==> src/rtl/mcode_pkg.sv <==
// Shared types and constants for the microcode sequencer and its program store.
package mcode_pkg;

  localparam int unsigned DEPTH = 16;
  localparam int unsigned AW    = 4;
  localparam int unsigned MCW   = 14;
  localparam int unsigned LCW   = 8;
  localparam int unsigned IW    = 2 + AW + MCW;

  // Machine code field positions as seen by the register-file datapath.
  localparam int unsigned RFSRC      = 13;
  localparam int unsigned RADDR1_MSB = 12;
  localparam int unsigned RADDR1_LSB = 10;
  localparam int unsigned RADDR2_MSB = 9;
  localparam int unsigned RADDR2_LSB = 7;
  localparam int unsigned WADDR_MSB  = 6;
  localparam int unsigned WADDR_LSB  = 4;
  localparam int unsigned WREN       = 3;
  localparam int unsigned ALUOP_MSB  = 2;
  localparam int unsigned ALUOP_LSB  = 1;
  localparam int unsigned OUTLOAD    = 0;

  typedef enum logic [1:0] {
    OP_SEQ  = 2'b00,
    OP_JMP  = 2'b01,
    OP_JNZ  = 2'b10,
    OP_HALT = 2'b11
  } op_e;

  typedef enum logic [1:0] {
    S_IDLE = 2'b00,
    S_RUN  = 2'b01,
    S_DONE = 2'b10
  } state_e;

  typedef struct packed {
    op_e             op;
    logic [AW-1:0]   target;
    logic [MCW-1:0]  mc;
  } prog_word_t;

endpackage

==> src/rtl/mcode_rom_rf.sv <==
// Writable program store: DEPTH x IW flop array, synchronous write, asynchronous read.
// Contents are deliberately not reset; the program survives a sequencer reset.
module mcode_rom_rf
  import mcode_pkg::*;
(
  input  logic          clk,
  input  logic          we_i,
  input  logic [AW-1:0] waddr_i,
  input  logic [IW-1:0] wdata_i,
  input  logic [AW-1:0] raddr_i,
  output logic [IW-1:0] rdata_o
);

  logic [IW-1:0] mem_q [DEPTH];

  // Write port: one word per clock when enabled.
  always_ff @(posedge clk) begin
    if (we_i) begin
      mem_q[waddr_i] <= wdata_i;
    end
  end

  assign rdata_o = mem_q[raddr_i];

endmodule

==> src/rtl/mcode_sequencer.sv <==
// Microcode sequencer: steps a writable microprogram and drives the register-file datapath
// with one machine code word per cycle, with jump, counted loop and halt support.
module mcode_sequencer
  import mcode_pkg::*;
(
  input  logic           clk,
  input  logic           reset,
  input  logic           prog_we,
  input  logic [AW-1:0]  prog_addr,
  input  logic [IW-1:0]  prog_data,
  input  logic           start,
  input  logic [LCW-1:0] loop_count,
  output logic [MCW-1:0] machine_code,
  output logic           busy,
  output logic           done,
  output logic [AW-1:0]  pc
);

  state_e         state_q, state_d;
  logic [AW-1:0]  pc_q, pc_d;
  logic [LCW-1:0] lc_q, lc_d;

  logic [IW-1:0]  rom_rdata;
  prog_word_t     cur_word;
  logic           rom_we;

  // Writes arriving while the program runs are dropped so the running code never changes.
  assign rom_we = prog_we && (state_q != S_RUN);

  mcode_rom_rf u_rom (
    .clk     (clk),
    .we_i    (rom_we),
    .waddr_i (prog_addr),
    .wdata_i (prog_data),
    .raddr_i (pc_q),
    .rdata_o (rom_rdata)
  );

  assign cur_word = prog_word_t'(rom_rdata);
  assign pc       = pc_q;

  // State, program counter and loop counter registers.
  always_ff @(posedge clk or posedge reset) begin
    if (reset) begin
      state_q <= S_IDLE;
      pc_q    <= '0;
      lc_q    <= '0;
    end else begin
      state_q <= state_d;
      pc_q    <= pc_d;
      lc_q    <= lc_d;
    end
  end

  // Next-state: launch on start from IDLE, execute the current word's opcode in RUN.
  always_comb begin
    state_d = state_q;
    pc_d    = pc_q;
    lc_d    = lc_q;
    case (state_q)
      S_IDLE: begin
        if (start) begin
          state_d = S_RUN;
          pc_d    = '0;
          lc_d    = loop_count;
        end
      end
      S_RUN: begin
        unique case (cur_word.op)
          OP_SEQ: pc_d = pc_q + AW'(1);  // DEPTH is a power of two, so this wraps
          OP_JMP: pc_d = cur_word.target;
          OP_JNZ: begin
            // lc only decrements when non-zero, so it cannot underflow.
            if (lc_q != '0) begin
              lc_d = lc_q - LCW'(1);
              pc_d = cur_word.target;
            end else begin
              pc_d = pc_q + AW'(1);
            end
          end
          OP_HALT: state_d = S_DONE;
        endcase
      end
      S_DONE:  state_d = S_IDLE;
      default: state_d = S_IDLE;
    endcase
  end

  // Outputs: datapath sees a NOP (all zeros) whenever the program is not running.
  always_comb begin
    busy         = (state_q == S_RUN);
    done         = (state_q == S_DONE);
    machine_code = busy ? cur_word.mc : '0;
  end

endmodule

==> config.mk <==
export PLATFORM = ihp-sg13g2
export DESIGN_NAME = mcode_sequencer
export DESIGN_NICKNAME = d
export VERILOG_FILES = /design/src/rtl/mcode_pkg.sv /design/src/rtl/mcode_rom_rf.sv /design/src/rtl/mcode_sequencer.sv
export SDC_FILE = /design/constraint.sdc
export NUM_CORES = 1
export LEC_CHECK = 0
export BUFFER_PORTS_ARGS = -buffer_cell sg13g2_buf_2
export CORE_ASPECT_RATIO = 1.5
export CORE_MARGIN = 25
export CORE_UTILIZATION = 40
export DETAILED_ROUTE_END_ITERATION = 7
export PLACE_DENSITY = 0.56
export SLEW_MARGIN = 20
export SYNTH_ARGS = -nofsm -noshare
export SYNTH_HDL_FRONTEND = slang
export SYNTH_HIERARCHICAL = 1
export SYNTH_SLANG_ARGS = --single-unit
==> constraint.sdc <==
create_clock -name clk -period 2.1 [get_ports clk]
set_input_delay 0.21 -clock clk [delete_from_list [all_inputs] [get_ports clk]]
set_output_delay 0.21 -clock clk [all_outputs]
set_load 0.05 [all_outputs]
==> results_dict.tcl <==
set metrics [dict create \
    status "finished, final reports clean" \
    synth_sequential_area_ratio_pct 57.4 \
    die_area_um2 101000 \
    crit_path_max_incr_delay_ns 0.25 \
    synth.lib_cells_used.distinct 33 \
    effective_utilization_at_floorplan_pct 40.4 \
    use_metal4_pct 0 \
    synth.largest_area_cell "sg13g2_dfrbpq_1" \
    quantity_of_hold_fixing_buffers_added_after_cts 0 \
    grt_first_pass_wirelength_mm 80.3 \
    clock_tree_from_tritoncts "done" \
    worst-setup-path-type "reg2out" \
    final.setup.tns_ns 0 \
    per_instance_average_area_after_synthesis_um2 27.5 \
    ys_seq_elements 334 \
    maxSlewViolCount 0 \
    hold_viol_final 0 \
    arrival_worst_endpoint_ns 1.68 \
    buffer_ports.inserted 55 \
    worst_skew_pair.late_latency_ns 0.28 \
    ioPinCount 56 \
    r2r_setup_slack_ns 0.28 \
    clock_sinks 334 \
    final_min_period_over_clock_period_pct 89.8 \
    first_pass_iters 4 \
    hold-path-endpoint "u_rom/mem_q[0][5]" \
    worst_r2r_endpoint "lc_q[4]" \
    synthesis.yosys.warnings 4 \
    worst_clock_skew_ns 0.00437 \
    setup.worst_path.end_class "primary output" \
    worstPathMaxFanout 8 \
    max_cap_violations 0 \
    area_delta_synth_final_pct 19.1 \
    clk_pin_slew_ns 0.03 \
    wl_per_cell_um 35.5 \
    synth_area_leaders "sg13g2_dfrbpq_1 (57%), sg13g2_mux2_1 (19%), sg13g2_mux4_1 (11%)" \
    cts_root_buffer "sg13g2_buf_16" \
    post_synth_inst_count 1037 \
    setup_viol 0 \
    post_route_cells_drive_above_1_share_pct 12.9 \
    detailedPlacementHpwl_mm 40.2 \
    max_fanout_violation_count 0 \
    timing.rr.start "pc[0]" \
    rows 86 \
    worst_slew_pin_slew_ns 0.402 \
    vias_per_cell 6.01 \
    fin_area_um2 34000 \
    worst_path_dominant_cell_family "buffers and inverters" \
    tap_cells 0 \
    timing.max_slew.rel_slack_pct 84.0 \
    ctsHtreeMaxLevel 3 \
    power_mw 18.9 \
    hold_path_cell_cnt 2 \
    drtAntennaViolNets 0 \
    worstPathBufferInverterCount 4 \
    hold_class "in2reg" \
    die_height_um 377 \
    finalWirelength_mm 54.2 \
    nets_final 1556 \
    crit_path_frequent_cell "sg13g2_buf_2" \
    total_via_count_after_detailed_routing 9158 \
    leakage_component_of_the_power_nw 2510 \
    drc 0 \
    power_dens_cells_nw_per_um2 556 \
    grt_antenna_before_repair 0 \
    first_global_vias 10100 \
    min_from "prog_data[5]" \
    antennaDiodeCount 0 \
    timing.critical_path.slowest_stage_cell "sg13g2_mux4_1" \
    layout_min_cycle_time_ns 1.89 \
    final_worst_path_setup_slack_ns 0.214 \
    fp.dieW_um 268 \
    yosys.area.top_type_share_pct 57.4 \
    globalRoutemetal2Util_pct 18.3 \
    worstSetupStartpointType "flip-flop" \
    ctsLongestPathBuffers 3 \
    summed_instance_area_of_the_synthesized_netlist_um2 28500 \
    place_ws_ns 0.0301 \
    fillCellCount 3855 \
    largest_net_degree_at_the_start_of_global_routing 9 \
    maximum_clock_frequency_mhz 530 \
    crit_path_cell_trace "buf_8 > buf_2 > buf_4 > mux4_1 > a22oi_1 > nand2_1 > and2_1 > buf_2" \
    timing.reg2reg.worst_path_depth 12 \
    grt_setup_unrepaired "false" \
    drt_iter0_markers 427 \
    groute.usage.overall_pct 7.06 \
    globalplace.congestion 0.495 \
    irDropWorstVdd_v 0.00526 \
    critPathRequiredTime_ns 1.89 \
    core_um2 70700 \
    number_of_buffers_created_by_cts 51 \
    detailed_place.area_um2 31300 \
    grt-busiest-layer "Metal2" \
    grt.overflow.total 0 \
    global_route.usage.metal3_pct 10.7 \
]
[cell type report]
| cell class | instances | area (um2) | share of cell area [%] |
|---|---|---|---|
| sequential | 334 | 16400 | 48.2 |
| multi-input combinational | 587 | 10800 | 31.7 |
| tie | 320 | 2320 | 6.84 |
| clock inverter | 1 | 7.26 | 0.0214 |
| timing repair buffer | 218 | 1860 | 5.49 |
| clock buffer | 57 | 2590 | 7.61 |
| inverter | 8 | 56.2 | 0.166 |
[placed cells by master, fill, tap and decap left out, drive strengths merged, types with 9 or more instances in the layout]
cell type / instances
dfrbpq: 334
mux2: 323
tiehi: 320
buf: 275
mux4: 80
a22oi: 46
nand2: 28
and2: 20
o21ai: 18
nor2: 16
a21oi: 11
inv: 9
nor3: 9
[metal layers]
| metal | part of all wire, % | routed length [um] |
|---|---|---|
| Metal3 | 42 | 22600 |
| Metal2 | 57 | 31100 |
| Metal4 | 0.80 | 434 |
| Metal5 | 0 | 0 |
[stage by stage]
step           cells  util (%)  hold WS (ns)
2_1_floorplan   1356         -         0.282
3_3_place_gp    1462      44.2         0.306
3_5_place_dp    1462      44.2         0.309
4_1_cts         1520      47.9        0.0864
5_1_grt         1525      48.1        0.0914
6_report        1525      48.1         0.128
[state kept, by name, summed over array words and instances, names as in the netlist]
register / count
pc: 4
state_q: 2
u_rom/mem_q: 320
lc_q: 8
[cell families after synthesis]
kind of cell,after synthesis,share of synthesized area [%]
flip-flops,334,57.4
AO/OA/AOI/OAI,82,3.00
AND/OR/NAND/NOR,101,3.29
other,1,0.0254
XOR/XNOR,1,0.0509
multiplexers,403,31.4
buffers and inverters,115,4.92
[worst max path at each step]
stage	startpoint	to	slack, ns	cells after the start
floorplan	pc[0]	lc_q[0]	0.07	11
global placement	pc[0]	machine_code[6]	0.08	8
detailed placement	pc[0]	machine_code[6]	0.03	8
CTS	pc[0]	machine_code[6]	0.02	8
global route	state_q[0]	machine_code[4]	0.06	7
finish	pc[2]	machine_code[6]	0.21	8
[power breakdown]
part | switching [mW] | total (mW) | internal, mW
clock | 1.94 | 5.89 | 3.94
combinational | 1.46 | 3.55 | 2.09
sequential | 0.217 | 9.44 | 9.23
total | 3.61 | 18.9 | 15.3
[cells in the mapped netlist]
master and instances:
sg13g2_nand3b_1 4, sg13g2_nand2_2 1, sg13g2_mux2_1 303, sg13g2_and2_1 20
sg13g2_buf_8 32, sg13g2_a22oi_1 46, sg13g2_nand3_1 6, sg13g2_o21ai_1 18
sg13g2_nor3_2 4, sg13g2_buf_4 3, sg13g2_a221oi_1 2, sg13g2_tiehi 1
sg13g2_nor4_2 3, sg13g2_dfrbpq_1 334, sg13g2_inv_1 7, sg13g2_inv_8 1
sg13g2_buf_2 14, sg13g2_a21o_2 1, sg13g2_a21oi_1 11, sg13g2_nand4_1 2
sg13g2_nor2b_1 3, sg13g2_mux2_2 20, sg13g2_buf_1 58, sg13g2_and3_1 2
sg13g2_or2_1 1, sg13g2_nor2_1 16, sg13g2_nand2b_1 6, sg13g2_mux4_1 80
sg13g2_a21o_1 4, sg13g2_or4_2 1, sg13g2_xnor2_1 1, sg13g2_nand2_1 27
sg13g2_nor3_1 5
[worst register-to-register path, stage by stage (launching register included)]
cell and delay, ns:
sg13g2_dfrbpq_2 0.21, sg13g2_buf_8 0.09, sg13g2_buf_1 0.09, sg13g2_mux4_1 0.24
sg13g2_a22oi_1 0.10, sg13g2_nand2_1 0.10, sg13g2_inv_1 0.11, sg13g2_nand2_2 0.11
sg13g2_o21ai_1 0.11, sg13g2_buf_1 0.17, sg13g2_buf_1 0.19, sg13g2_o21ai_1 0.07
sg13g2_a22oi_1 0.09
[repair_timing]
action | CTS | global route
gates resized for setup | 9 | 10
setup buffers | 0 | 5
endpoints found under the setup margin | 13 | 15
(Power assumes the default switching activity.)
